**config.mk**
```make
export PLATFORM = ihp-sg13g2
export DESIGN_NAME = main_control_fsm_flat
export DESIGN_NICKNAME = d
export VERILOG_FILES = /design/src/rtl/main_control_fsm_if.sv /design/src/rtl/main_control_fsm.sv /design/src/flat_wrapper.sv
export SDC_FILE = /design/constraint.sdc
export NUM_CORES = 1
export LEC_CHECK = 0
export ABC_AREA = 1
export BUFFER_PORTS_ARGS = -buffer_cell sg13g2_buf_1
export CELL_PAD_IN_SITES_DETAIL_PLACEMENT = 0
export CELL_PAD_IN_SITES_GLOBAL_PLACEMENT = 1
export CORE_MARGIN = 20
export CORE_UTILIZATION = 36
export CTS_CLUSTER_SIZE = 7
export DETAILED_ROUTE_END_ITERATION = 8
export PLACE_DENSITY = 0.81
export SYNTH_ARGS = -nofsm -noshare
export SYNTH_HDL_FRONTEND = slang
export SYNTH_SLANG_ARGS = --single-unit
export TNS_END_PERCENT = 30
```
**constraint.sdc**
```tcl
create_clock -name clk -period 1.25 [get_ports clk]
set_clock_uncertainty 0.1 [all_clocks]
set_input_delay 0.3125 -clock clk [delete_from_list [all_inputs] [get_ports clk]]
set_output_delay 0.3125 -clock clk [all_outputs]
set_load 0.1 [all_outputs]
```
**src/rtl/main_control_fsm_if.sv**
```systemverilog
// Control bundle between the multicycle MIPS main control unit and its datapath.
// master = control unit, slave = datapath side (instruction fields and ALU flags in, controls out).
interface main_control_fsm_if;
  logic [5:0] opcode;
  logic [5:0] funct;
  logic       zero;
  logic       overflow;
  logic       pc_write;
  logic       iord;
  logic       mem_read;
  logic       mem_write;
  logic       ir_write;
  logic       reg_dst;
  logic       mem_to_reg;
  logic       reg_write;
  logic       alu_src_a;
  logic [1:0] alu_src_b;
  logic [2:0] ula_op;
  logic [1:0] pc_source;
  logic       epc_write;
  logic [1:0] exc_cause;

  modport master (
    input  opcode, funct, zero, overflow,
    output pc_write, iord, mem_read, mem_write, ir_write, reg_dst, mem_to_reg,
           reg_write, alu_src_a, alu_src_b, ula_op, pc_source, epc_write, exc_cause
  );

  modport slave (
    output opcode, funct, zero, overflow,
    input  pc_write, iord, mem_read, mem_write, ir_write, reg_dst, mem_to_reg,
           reg_write, alu_src_a, alu_src_b, ula_op, pc_source, epc_write, exc_cause
  );
endinterface

```
**src/rtl/main_control_fsm.sv**
```systemverilog
// Multicycle MIPS main control: sequences fetch/decode/execute/memory/writeback,
// traps illegal opcodes and signed overflow to the exception vector.
module main_control_fsm #(
  parameter int MEM_LAT = 1
) (
  input logic               clk,
  input logic               reset,
  main_control_fsm_if.master bus
);

  localparam logic [2:0] LAT3 = 3'(MEM_LAT);

  localparam logic [5:0] OP_R     = 6'h00;
  localparam logic [5:0] OP_J     = 6'h02;
  localparam logic [5:0] OP_BEQ   = 6'h04;
  localparam logic [5:0] OP_BNE   = 6'h05;
  localparam logic [5:0] OP_ADDI  = 6'h08;
  localparam logic [5:0] OP_ADDIU = 6'h09;
  localparam logic [5:0] OP_ANDI  = 6'h0C;
  localparam logic [5:0] OP_XORI  = 6'h0E;
  localparam logic [5:0] OP_LW    = 6'h23;
  localparam logic [5:0] OP_SW    = 6'h2B;

  typedef enum logic [3:0] {
    RESET_ST, FETCH, DECODE, R_EXEC, R_WB, ADDI_EXEC, ANDI_EXEC, XORI_EXEC,
    I_WB, MEM_ADDR, MEM_READ, LOAD_WB, MEM_WRITE, BRANCH, JUMP, EXC
  } state_t;

  state_t     state, state_nxt;
  logic [2:0] cnt;
  logic [1:0] cause, cause_nxt;
  logic       mem_done;
  logic       trap_r;

  logic       pc_write_c, iord_c, mem_read_c, mem_write_c, ir_write_c;
  logic       reg_dst_c, mem_to_reg_c, reg_write_c, alu_src_a_c, epc_write_c;
  logic [1:0] alu_src_b_c, pc_source_c;
  logic [2:0] ula_op_c;

  assign mem_done = (cnt == LAT3);
  assign trap_r   = ((bus.funct == 6'h20) || (bus.funct == 6'h22)) && bus.overflow;

  always_ff @(posedge clk) begin
    if (reset) begin
      state <= RESET_ST;
      cnt   <= 3'd0;
      cause <= 2'b00;
    end else begin
      state <= state_nxt;
      cause <= cause_nxt;
      // The counter idles at zero, so entry into either memory state starts it cleared.
      if (((state == FETCH) || (state == MEM_READ)) && !mem_done) cnt <= cnt + 3'd1;
      else                                                        cnt <= 3'd0;
    end
  end

  always_comb begin
    state_nxt    = state;
    cause_nxt    = cause;
    pc_write_c   = 1'b0;
    iord_c       = 1'b0;
    mem_read_c   = 1'b0;
    mem_write_c  = 1'b0;
    ir_write_c   = 1'b0;
    reg_dst_c    = 1'b0;
    mem_to_reg_c = 1'b0;
    reg_write_c  = 1'b0;
    alu_src_a_c  = 1'b0;
    alu_src_b_c  = 2'b00;
    ula_op_c     = 3'b000;
    pc_source_c  = 2'b00;
    epc_write_c  = 1'b0;

    unique case (state)
      RESET_ST: state_nxt = FETCH;
      FETCH: begin
        mem_read_c = 1'b1;
        if (mem_done) begin
          ir_write_c  = 1'b1;
          pc_write_c  = 1'b1;
          alu_src_b_c = 2'b01;
          state_nxt   = DECODE;
        end
      end
      DECODE: begin
        alu_src_b_c = 2'b10;
        case (bus.opcode)
          OP_R:              state_nxt = R_EXEC;
          OP_LW, OP_SW:      state_nxt = MEM_ADDR;
          OP_BEQ, OP_BNE:    state_nxt = BRANCH;
          OP_J:              state_nxt = JUMP;
          OP_ADDI, OP_ADDIU: state_nxt = ADDI_EXEC;
          OP_ANDI:           state_nxt = ANDI_EXEC;
          OP_XORI:           state_nxt = XORI_EXEC;
          default: begin
            state_nxt = EXC;
            cause_nxt = 2'b01;
          end
        endcase
      end
      R_EXEC: begin
        alu_src_a_c = 1'b1;
        ula_op_c    = 3'b010;
        state_nxt   = R_WB;
      end
      R_WB: begin
        reg_dst_c = 1'b1;
        if (trap_r) begin
          state_nxt = EXC;
          cause_nxt = 2'b10;
        end else begin
          reg_write_c = 1'b1;
          state_nxt   = FETCH;
        end
      end
      ADDI_EXEC: begin
        alu_src_a_c = 1'b1;
        alu_src_b_c = 2'b10;
        state_nxt   = I_WB;
      end
      ANDI_EXEC: begin
        alu_src_a_c = 1'b1;
        alu_src_b_c = 2'b11;
        ula_op_c    = 3'b011;
        state_nxt   = I_WB;
      end
      XORI_EXEC: begin
        alu_src_a_c = 1'b1;
        alu_src_b_c = 2'b11;
        ula_op_c    = 3'b100;
        state_nxt   = I_WB;
      end
      I_WB: begin
        // Only addi traps; addiu shares this state but never raises overflow.
        if ((bus.opcode == OP_ADDI) && bus.overflow) begin
          state_nxt = EXC;
          cause_nxt = 2'b10;
        end else begin
          reg_write_c = 1'b1;
          state_nxt   = FETCH;
        end
      end
      MEM_ADDR: begin
        alu_src_a_c = 1'b1;
        alu_src_b_c = 2'b10;
        state_nxt   = (bus.opcode == OP_LW) ? MEM_READ : MEM_WRITE;
      end
      MEM_READ: begin
        mem_read_c = 1'b1;
        iord_c     = 1'b1;
        if (mem_done) state_nxt = LOAD_WB;
      end
      LOAD_WB: begin
        mem_to_reg_c = 1'b1;
        reg_write_c  = 1'b1;
        state_nxt    = FETCH;
      end
      MEM_WRITE: begin
        mem_write_c = 1'b1;
        iord_c      = 1'b1;
        state_nxt   = FETCH;
      end
      BRANCH: begin
        alu_src_a_c = 1'b1;
        ula_op_c    = 3'b001;
        pc_source_c = 2'b01;
        pc_write_c  = (bus.opcode == OP_BEQ) ? bus.zero : ~bus.zero;
        state_nxt   = FETCH;
      end
      JUMP: begin
        pc_source_c = 2'b10;
        pc_write_c  = 1'b1;
        state_nxt   = FETCH;
      end
      EXC: begin
        epc_write_c = 1'b1;
        pc_source_c = 2'b11;
        pc_write_c  = 1'b1;
        state_nxt   = FETCH;
      end
      default: state_nxt = RESET_ST;
    endcase
  end

  // Write enables are gated by reset so an aborted instruction never commits.
  assign bus.pc_write   = pc_write_c  & ~reset;
  assign bus.mem_write  = mem_write_c & ~reset;
  assign bus.ir_write   = ir_write_c  & ~reset;
  assign bus.reg_write  = reg_write_c & ~reset;
  assign bus.epc_write  = epc_write_c & ~reset;
  assign bus.iord       = iord_c;
  assign bus.mem_read   = mem_read_c;
  assign bus.reg_dst    = reg_dst_c;
  assign bus.mem_to_reg = mem_to_reg_c;
  assign bus.alu_src_a  = alu_src_a_c;
  assign bus.alu_src_b  = alu_src_b_c;
  assign bus.ula_op     = ula_op_c;
  assign bus.pc_source  = pc_source_c;
  assign bus.exc_cause  = cause;

endmodule

```
**src/flat_wrapper.sv**
```systemverilog
// flat-port wrapper written by rule: the top's interface ports become plain ports
module main_control_fsm_flat 
#(
  parameter int MEM_LAT = 1
)
  (clk, reset, bus_opcode, bus_funct, bus_zero, bus_overflow, bus_pc_write, bus_iord, bus_mem_read, bus_mem_write, bus_ir_write, bus_reg_dst, bus_mem_to_reg, bus_reg_write, bus_alu_src_a, bus_alu_src_b, bus_ula_op, bus_pc_source, bus_epc_write, bus_exc_cause);
  main_control_fsm_if bus_i ();
  input logic clk;
  input logic reset;
  input wire logic [$bits(bus_i.opcode)-1:0] bus_opcode;
  input wire logic [$bits(bus_i.funct)-1:0] bus_funct;
  input wire logic [$bits(bus_i.zero)-1:0] bus_zero;
  input wire logic [$bits(bus_i.overflow)-1:0] bus_overflow;
  output wire logic [$bits(bus_i.pc_write)-1:0] bus_pc_write;
  output wire logic [$bits(bus_i.iord)-1:0] bus_iord;
  output wire logic [$bits(bus_i.mem_read)-1:0] bus_mem_read;
  output wire logic [$bits(bus_i.mem_write)-1:0] bus_mem_write;
  output wire logic [$bits(bus_i.ir_write)-1:0] bus_ir_write;
  output wire logic [$bits(bus_i.reg_dst)-1:0] bus_reg_dst;
  output wire logic [$bits(bus_i.mem_to_reg)-1:0] bus_mem_to_reg;
  output wire logic [$bits(bus_i.reg_write)-1:0] bus_reg_write;
  output wire logic [$bits(bus_i.alu_src_a)-1:0] bus_alu_src_a;
  output wire logic [$bits(bus_i.alu_src_b)-1:0] bus_alu_src_b;
  output wire logic [$bits(bus_i.ula_op)-1:0] bus_ula_op;
  output wire logic [$bits(bus_i.pc_source)-1:0] bus_pc_source;
  output wire logic [$bits(bus_i.epc_write)-1:0] bus_epc_write;
  output wire logic [$bits(bus_i.exc_cause)-1:0] bus_exc_cause;
  assign bus_i.opcode = bus_opcode;
  assign bus_i.funct = bus_funct;
  assign bus_i.zero = bus_zero;
  assign bus_i.overflow = bus_overflow;
  assign bus_pc_write = bus_i.pc_write;
  assign bus_iord = bus_i.iord;
  assign bus_mem_read = bus_i.mem_read;
  assign bus_mem_write = bus_i.mem_write;
  assign bus_ir_write = bus_i.ir_write;
  assign bus_reg_dst = bus_i.reg_dst;
  assign bus_mem_to_reg = bus_i.mem_to_reg;
  assign bus_reg_write = bus_i.reg_write;
  assign bus_alu_src_a = bus_i.alu_src_a;
  assign bus_alu_src_b = bus_i.alu_src_b;
  assign bus_ula_op = bus_i.ula_op;
  assign bus_pc_source = bus_i.pc_source;
  assign bus_epc_write = bus_i.epc_write;
  assign bus_exc_cause = bus_i.exc_cause;
  main_control_fsm #(.MEM_LAT(MEM_LAT)) u_core (.clk(clk), .reset(reset), .bus(bus_i));
endmodule
```
==> results of run 1 <==
[cell type report]
type | count | area, sq um | share of cell area
sequential | 9 | 450 | 0.165
clock buffer | 3 | 27.2 | 0.0100
multi-input combinational | 113 | 1100 | 0.405
tie | 9 | 65.3 | 0.0240
inverter | 23 | 154 | 0.0567
timing repair buffer | 71 | 916 | 0.337
clock inverter | 1 | 5.44 | 0.00200
[per-stage QoR]
stage | total power (uW) | utilization | hold slack [ns] | setup slack (ns) | area, sq um
CTS | 1860 | 0.646 | 0.186 | -0.198 | 2570
global route | 2050 | 0.684 | 0.185 | -0.310 | 2720
global placement | 1690 | 0.608 | 0.170 | -0.199 | 2420
finish | 1950 | 0.684 | 0.173 | -0.240 | 2720
detailed placement | 1710 | 0.608 | 0.174 | -0.234 | 2420
floorplan | 1300 | - | 0.156 | -0.355 | 1700
[cells by family after synthesis]
family / synth area share
AND/OR/NAND/NOR: 0.514
buffers and inverters: 0.0861
AO/OA/AOI/OAI: 0.107
flip-flops: 0.279
XOR/XNOR: 0.00918
other: 0.00459
[metal layers]
layer	GRT usage	part of all wire	up-vias
Metal2	0.151	0.59	508
Metal1	-	-	617
Metal4	0	0.014	0
Metal5	0	0	-
Metal3	0.0731	0.40	14
[synth_stat cells]
| cell type | count |
|---|---|
| sg13g2_xor2_1 | 1 |
| sg13g2_o21ai_1 | 6 |
| sg13g2_dfrbpq_1 | 9 |
| sg13g2_nand2b_1 | 3 |
| sg13g2_nor3_2 | 2 |
| sg13g2_nor2_1 | 33 |
| sg13g2_nand3_1 | 3 |
| sg13g2_nand3b_1 | 2 |
| sg13g2_inv_4 | 1 |
| sg13g2_a21oi_1 | 11 |
| sg13g2_nor2b_1 | 1 |
| sg13g2_nor2b_2 | 1 |
| sg13g2_nand2_2 | 7 |
| sg13g2_nor2_2 | 8 |
| sg13g2_a21oi_2 | 1 |
| sg13g2_and2_1 | 1 |
| sg13g2_inv_2 | 3 |
| sg13g2_inv_1 | 19 |
| sg13g2_nand2b_2 | 1 |
| sg13g2_nor3_1 | 9 |
| sg13g2_nand2_1 | 22 |
| sg13g2_nand4_1 | 1 |
| sg13g2_tiehi | 1 |
[registers in the layout, summed over array words and instances (netlist names)]
name and cells:
u_core.cnt 3, u_core.bus.exc_cause 2, u_core.state 4
[path summary, 6_finish.rpt]
| path | startpoint | end | slack (ns) | depth (start not counted) |
|---|---|---|---|---|
| setup / recovery | bus_opcode[4] | bus_reg_write | -0.24 | 9 |
| hold / removal | u_core.cnt[0] | u_core.cnt[0] | 0.17 | 1 |
| setup reg to reg | u_core.state[3] | u_core.state[3] | 0.03 | 9 |
| hold reg to reg | u_core.cnt[0] | u_core.cnt[0] | 0.17 | 1 |
[report_power, final]
part	total (uW)	internal, uW	switching [uW]
Clock	109	50.0	59.1
Sequential	555	496	58.5
Combinational	1290	470	816
[worst reg2reg max path: stages (launching register included)]
cell and delay, ns:
sg13g2_dfrbpq_2 0.25, sg13g2_inv_4 0.04, sg13g2_nor2_2 0.10, sg13g2_buf_2 0.11, sg13g2_nand2_2 0.07, sg13g2_buf_1 0.09
sg13g2_a21oi_2 0.11, sg13g2_inv_2 0.05, sg13g2_o21ai_1 0.12, sg13g2_a21oi_1 0.06
[repair_timing]
action	4_1_cts	5_1_grt
setup buffers	2	9
pin swaps	8	12
resized for setup	20	17
setup endpoints to repair	15	18
==> flow_summary.rst, run 1 <==
.. list-table::
   :header-rows: 1

   * - Metric
     - Value
   * - CP bufs+invs
     - 3
   * - HPWL after detailed placement
     - roughly 3500 um
   * - Layout Cells excl Fill
     - 229
   * - Effective utilization at floorplan
     - 0.397
   * - Startpoint-to-endpoint class of the critical path
     - input port to output port
   * - Final #Nets
     - approximately 250
   * - Area growth syn-to-layout
     - 72.2%
   * - Total grt overflow
     - 0
   * - Number of antenna diodes
     - 0
   * - Clock latency on the worst-skew pair
     - between 0.15 and 0.2 ns
   * - Clk pin slew, worst setup/hold paths
     - around 0.050 ns
   * - First-pass GRT wire length
     - between 6000 and 7000 um
   * - Worst ir drop on vdd
     - about 4.8 mV
   * - Routed length per instance
     - between 15 and 20 um
   * - Synth area leaders
     - sg13g2_dfrbpq_1, sg13g2_nor2_1, sg13g2_nand2_1, sg13g2_inv_1, sg13g2_a21oi_1
   * - Failing checks
     - setup timing
   * - Final setup viols
     - 20
   * - TritonCTS clock tree
     - built
   * - Kind of path behind the tightest hold check
     - flip-flop to flip-flop
   * - Routed wire length on Metal3
     - 1710 um
   * - Share of the clock period used by the worst path
     - 1.19
   * - GRT Util Overall
     - 0.0534
   * - DRC Markers
     - 0
   * - Category of the worst setup path launch point
     - input port
   * - Maximum fanout along the worst path
     - 2
   * - Core Region
     - a little under 0.004 sq mm
   * - Port Buffers
     - 33
   * - Antenna violations before repair
     - 0
   * - Share of post-route cells with drive strength above 1
     - 0.406
   * - Setup TNS Final
     - -2.05 ns
   * - Ports placed on the boundary
     - 35
   * - Crit path capture type
     - output port
   * - Total count of hold-check failures in the final report
     - 0
   * - Vias per Instance
     - 4.97
   * - Layout fillers
     - 211
   * - Setup slack after layout
     - -0.240 ns
   * - Number of max-fanout violations in the final report
     - 0
   * - Routability Congestion
     - approximately 0.47
   * - Setup repair after global routing missed its margin
     - true
   * - # Taps
     - 0
   * - Site Rows
     - 16
   * - CP Data Required Time
     - ~0.84 ns
   * - Family with the most delay on the worst path
     - simple AND/OR/NAND/NOR gates
   * - Number of instances in the synthesized netlist
     - 146
   * - Library cell occupying the most area in the post-synthesis netlist
     - sg13g2_dfrbpq_1
   * - Critical-path top delay cell
     - sg13g2_nand3_1
   * - Max Root-Sink Buffers
     - 2
   * - Pre-Repair DR Iteration Count
     - 4
   * - Overall die area
     - approximately 0.011 sq mm
   * - Count of maximum capacitance violations
     - 0
   * - Average cell area after synthesis
     - approximately 11 sq um
   * - Final max-slew violation count
     - 0
   * - Status
     - complete, but fails checks
   * - Most common cell after layout, fill and taps aside
     - sg13g2_buf_1
   * - Pin count of the biggest net entering global routing
     - 7
   * - Num CTS Buffers
     - 3
   * - Hold buffers post-CTS
     - 0
   * - LEAKAGE
     - around 0.1 uW
   * - Metal2 Routed Length
     - 2530 um
   * - Longest individual stage delay on the worst path
     - between 0.1 and 0.15 ns
   * - Mapped cell area
     - ~0.0016 sq mm
   * - Commonest cells after routing, fill and taps aside
     - sg13g2_buf_1, sg13g2_nor2_1, sg13g2_buf_8
   * - Ratio of total power to cell area
     - approximately 700 mW/mm^2
   * - Fmax achieved
     - 0.671 GHz
   * - Cell chosen for the clock root
     - sg13g2_buf_2
   * - Slew @ Worst Pin
     - around 0.21 ns
   * - Metal4 wirelength from detailed routing
     - slightly below 60 um
   * - Synthesis Warnings
     - 1
   * - Critical path cell sequence
     - buf_16 > nor2_2 > buf_2 > nand3_1 > nor2_2 > nor2_2 > nor3_2 > nor2_2 > buf_8
   * - Die Ht
     - around 110 um
   * - Critical path data arrival time
     - between 1 and 1.5 ns
   * - Post-synthesis register bit count
     - 9
   * - H-tree Lvls
     - 1
   * - Final wirelength
     - between 4000 and 5000 um
   * - Routed via count
     - 1139
   * - Slew margin rel.
     - 0.915
   * - Via count of the first global-routing pass
     - about 1100
   * - Clock Sink Count
     - 9
   * - Violation count after the first detailed-route iteration
     - 74
   * - Number of routed nets with antenna violations
     - 0
   * - Number of placed instances with taps included
     - about 210
   * - Post-synth top area share
     - 0.279
   * - Share of synthesized area occupied by flip-flops and latches
     - 0.279
   * - Die outline width
     - around 110 um
   * - Distinct cell type count after synthesis
     - 23
   * - Final critical delay including setup and external delays
     - ~1.5 ns
   * - Cell with the most instances on the worst path
     - sg13g2_nor2_2
No activity file was read; power rests on OpenSTA's default activity.
==> run 2, diff against run 1 <==
--- a/config.mk
+++ b/config.mk
@@ -10,10 +10,12 @@
 export CELL_PAD_IN_SITES_DETAIL_PLACEMENT = 0
 export CELL_PAD_IN_SITES_GLOBAL_PLACEMENT = 1
 export CORE_MARGIN = 20
-export CORE_UTILIZATION = 36
+export CORE_UTILIZATION = 37
+export CTS_BUF_LIST = sg13g2_buf_4 sg13g2_buf_8
 export CTS_CLUSTER_SIZE = 7
 export DETAILED_ROUTE_END_ITERATION = 8
-export PLACE_DENSITY = 0.81
+export PLACE_DENSITY = 0.83
+export SKIP_CTS_REPAIR_TIMING = 1
 export SYNTH_ARGS = -nofsm -noshare
 export SYNTH_HDL_FRONTEND = slang
 export SYNTH_SLANG_ARGS = --single-unit
==> constraint.sdc (replaced) <==
create_clock -name clk -period 1.41 [get_ports clk]
set_clock_uncertainty 0.1 [all_clocks]
set_input_delay 0.3525 -clock clk [delete_from_list [all_inputs] [get_ports clk]]
set_output_delay 0.3525 -clock clk [all_outputs]
set_load 0.1 [all_outputs]
==> run 2 against run 1 <==
Compared with the run above: the run still ends with setup timing unresolved; sequential share of layout area increased by 1.4 points; sequential cell count stayed put; combinational power fell by 24%; count of clock-buffer cells in the layout stayed put; via count decreased by 7.7%; critical path depth is the same.
==> flow_summary.rst, run 2 (synthesized netlist as in run 1, its figures left out) <==
.. list-table::
   :header-rows: 1

   * - Metric
     - Value
   * - Final setup viols
     - 6
   * - Number of routed nets with antenna violations
     - 0
   * - Cell with the most instances on the worst path
     - sg13g2_nor2_2
   * - Number of antenna diodes
     - 0
   * - GRT Util Overall
     - 0.0484
   * - Commonest cells after routing, fill and taps aside
     - sg13g2_buf_1, sg13g2_nor2_1, sg13g2_inv_1, sg13g2_nor2_2, sg13g2_nand2_1
   * - R2R Setup Slk
     - roughly 0.34 ns
   * - Total power
     - about 1600 uW
   * - Layout Cells excl Fill
     - 213
   * - TritonCTS clock tree
     - built
   * - # Taps
     - 0
   * - Area of placed instances
     - roughly 0.0022 sq mm
   * - Footprint of the multi-input gates
     - ~0.0011 sq mm
   * - Setup slack after layout
     - -0.142 ns
   * - Failing checks
     - setup timing
   * - Setup repair after global routing missed its margin
     - true
   * - Critical-path top delay cell
     - sg13g2_nand3_1
   * - Crit path capture type
     - output port
   * - Largest register FFs
     - 4
   * - Core Region
     - 0.00392 sq mm
   * - Final max-slew violation count
     - 0
   * - First-pass GRT wire length
     - around 6000 um
   * - Clk pin slew, worst setup/hold paths
     - about 0.040 ns
   * - Cell chosen for the clock root
     - sg13g2_buf_4
   * - Design area
     - roughly 0.0025 sq mm
   * - Critical path data arrival time
     - 1.10 ns
   * - Die Ht
     - ~110 um
   * - Slew @ Worst Pin
     - roughly 0.22 ns
   * - Most common cell after layout, fill and taps aside
     - sg13g2_buf_1
   * - Ratio of total power to cell area
     - 646 mW/mm^2
   * - Routability Congestion
     - 0.495
   * - Final critical delay including setup and external delays
     - between 1.5 and 2 ns
   * - Total count of hold-check failures in the final report
     - 0
   * - Status
     - complete, but fails checks
   * - Area growth syn-to-layout
     - 57.3%
   * - Final #Nets
     - 230
   * - Total grt overflow
     - 0
   * - Clock latency on the worst-skew pair
     - between 0.15 and 0.2 ns
   * - CP Data Required Time
     - ~0.96 ns
   * - Worst ir drop on vdd
     - between 4 and 5 mV
   * - Num CTS Buffers
     - 3
   * - Maximum fanout along the worst path
     - 2
   * - Vias per Instance
     - a little under 5
   * - Pre-Repair DR Iteration Count
     - 4
   * - Post-placement worst setup slack
     - -0.171 ns
   * - Number of max-fanout violations in the final report
     - 0
   * - Clock Sink Count
     - 9
   * - Hold Path Origin
     - u_core.cnt[0]
   * - Via count of the first global-routing pass
     - 1035
   * - Ports placed on the boundary
     - 35
   * - Count of maximum capacitance violations
     - 0
   * - Port Buffers
     - 33
   * - Layout fillers
     - 234
   * - LEAKAGE
     - 0.105 uW
   * - Site Rows
     - 16
   * - DRC Markers
     - 0
   * - Share of the clock period used by the worst path
     - 1.10
   * - HPWL after detailed placement
     - about 3200 um
   * - Critical path cell sequence
     - buf_16 > nor2_2 > buf_2 > nand3_1 > nor2_2 > nor2_2 > nor3_2 > nor2_2 > buf_8
   * - Startpoint-to-endpoint class of the critical path
     - input port to output port
   * - H-tree Lvls
     - 1
   * - Fmax achieved
     - around 0.64 GHz
   * - Kind of path behind the tightest hold check
     - flip-flop to flip-flop
   * - Number of placed instances with taps included
     - around 200
   * - Max Root-Sink Buffers
     - 2
   * - Die outline width
     - between 100 and 150 um
   * - Endpoint of the lowest-slack register-to-register path
     - u_core.state[1]
   * - Hold Crit Endpoint
     - u_core.cnt[0]
   * - Antenna violations before repair
     - 0
   * - Slew margin rel.
     - 0.913
   * - Final wirelength
     - 3860 um
   * - Category of the worst setup path launch point
     - input port
   * - Worst reg-to-reg path cell count
     - 7
   * - Beginning of the worst register-to-register path
     - u_core.state[3]
   * - Longest individual stage delay on the worst path
     - around 0.12 ns
   * - Overall die area
     - around 0.011 sq mm
   * - Violation count after the first detailed-route iteration
     - between 90 and 100
   * - Routed length per instance
     - roughly 18 um
   * - Share of post-route cells with drive strength above 1
     - 0.376
   * - Storage cell area
     - roughly 450 sq um
   * - Pin count of the biggest net entering global routing
     - 9
   * - Routed via count
     - ~1100
   * - Effective utilization at floorplan
     - 0.403
   * - Cell depth of the worst min-delay path
     - 1
   * - Reg with most FFs
     - u_core.state
run 2: cell types whose count changed in the layout (fill, tap and decap cells not counted), moves of 4 or more:
cell	change
sg13g2_buf_1	-12
sg13g2_buf_4	+9
sg13g2_buf_8	-7
sg13g2_buf_2	-5
sg13g2_inv_1	+5
sg13g2_inv_2	-4
run 2: worst max path at each step:
stage	cells past startpoint	from	to	slack, ns
after CTS	9	bus_opcode[2]	bus_pc_write	-0.17
after global placement	9	bus_opcode[4]	bus_pc_write	-0.13
after global routing	9	bus_opcode[5]	bus_reg_write	-0.21
after detailed placement	9	bus_opcode[2]	bus_pc_write	-0.17
after floorplan	6	u_core.state[3]	bus_reg_write	-0.23
final	9	bus_opcode[5]	bus_reg_write	-0.14
run 2: power by group:
group / total, uW / switching, uW / internal, uW
Combinational: 979 / 661 / 318
Sequential: 493 / 54.7 / 438
Clock: 135 / 54.5 / 80.0
run 2: cell type report:
class | instances | area share
sequential | 9 | 0.180
clock inverter | 1 | 0.00219
timing repair buffer | 55 | 0.277
inverter | 23 | 0.0569
clock buffer | 3 | 0.0175
multi-input combinational | 113 | 0.441
tie | 9 | 0.0263
run 2: metal layers:
layer	up-vias	global-route usage	wire (um)
Metal1	589	-	-
Metal3	18	0.0654	1410
Metal2	444	0.138	2370
Metal4	0	0	81
Metal5	-	0	0
run 2: through the flow:
| stage | setup TNS [ns] | util | hold WS (ns) |
|---|---|---|---|
| 2_1_floorplan | -1.53 | - | 0.156 |
| 3_3_place_gp | -0.239 | 0.570 | 0.167 |
| 3_5_place_dp | -0.303 | 0.570 | 0.180 |
| 4_1_cts | -0.483 | 0.582 | 0.191 |
| 5_1_grt | -0.906 | 0.634 | 0.207 |
| 6_report | -0.322 | 0.634 | 0.195 |
run 2: worst max-delay path, delay by kind of cell:
family / cells / cell delay (ns)
simple gates: 6 / 0.49
buf+inv: 3 / 0.27
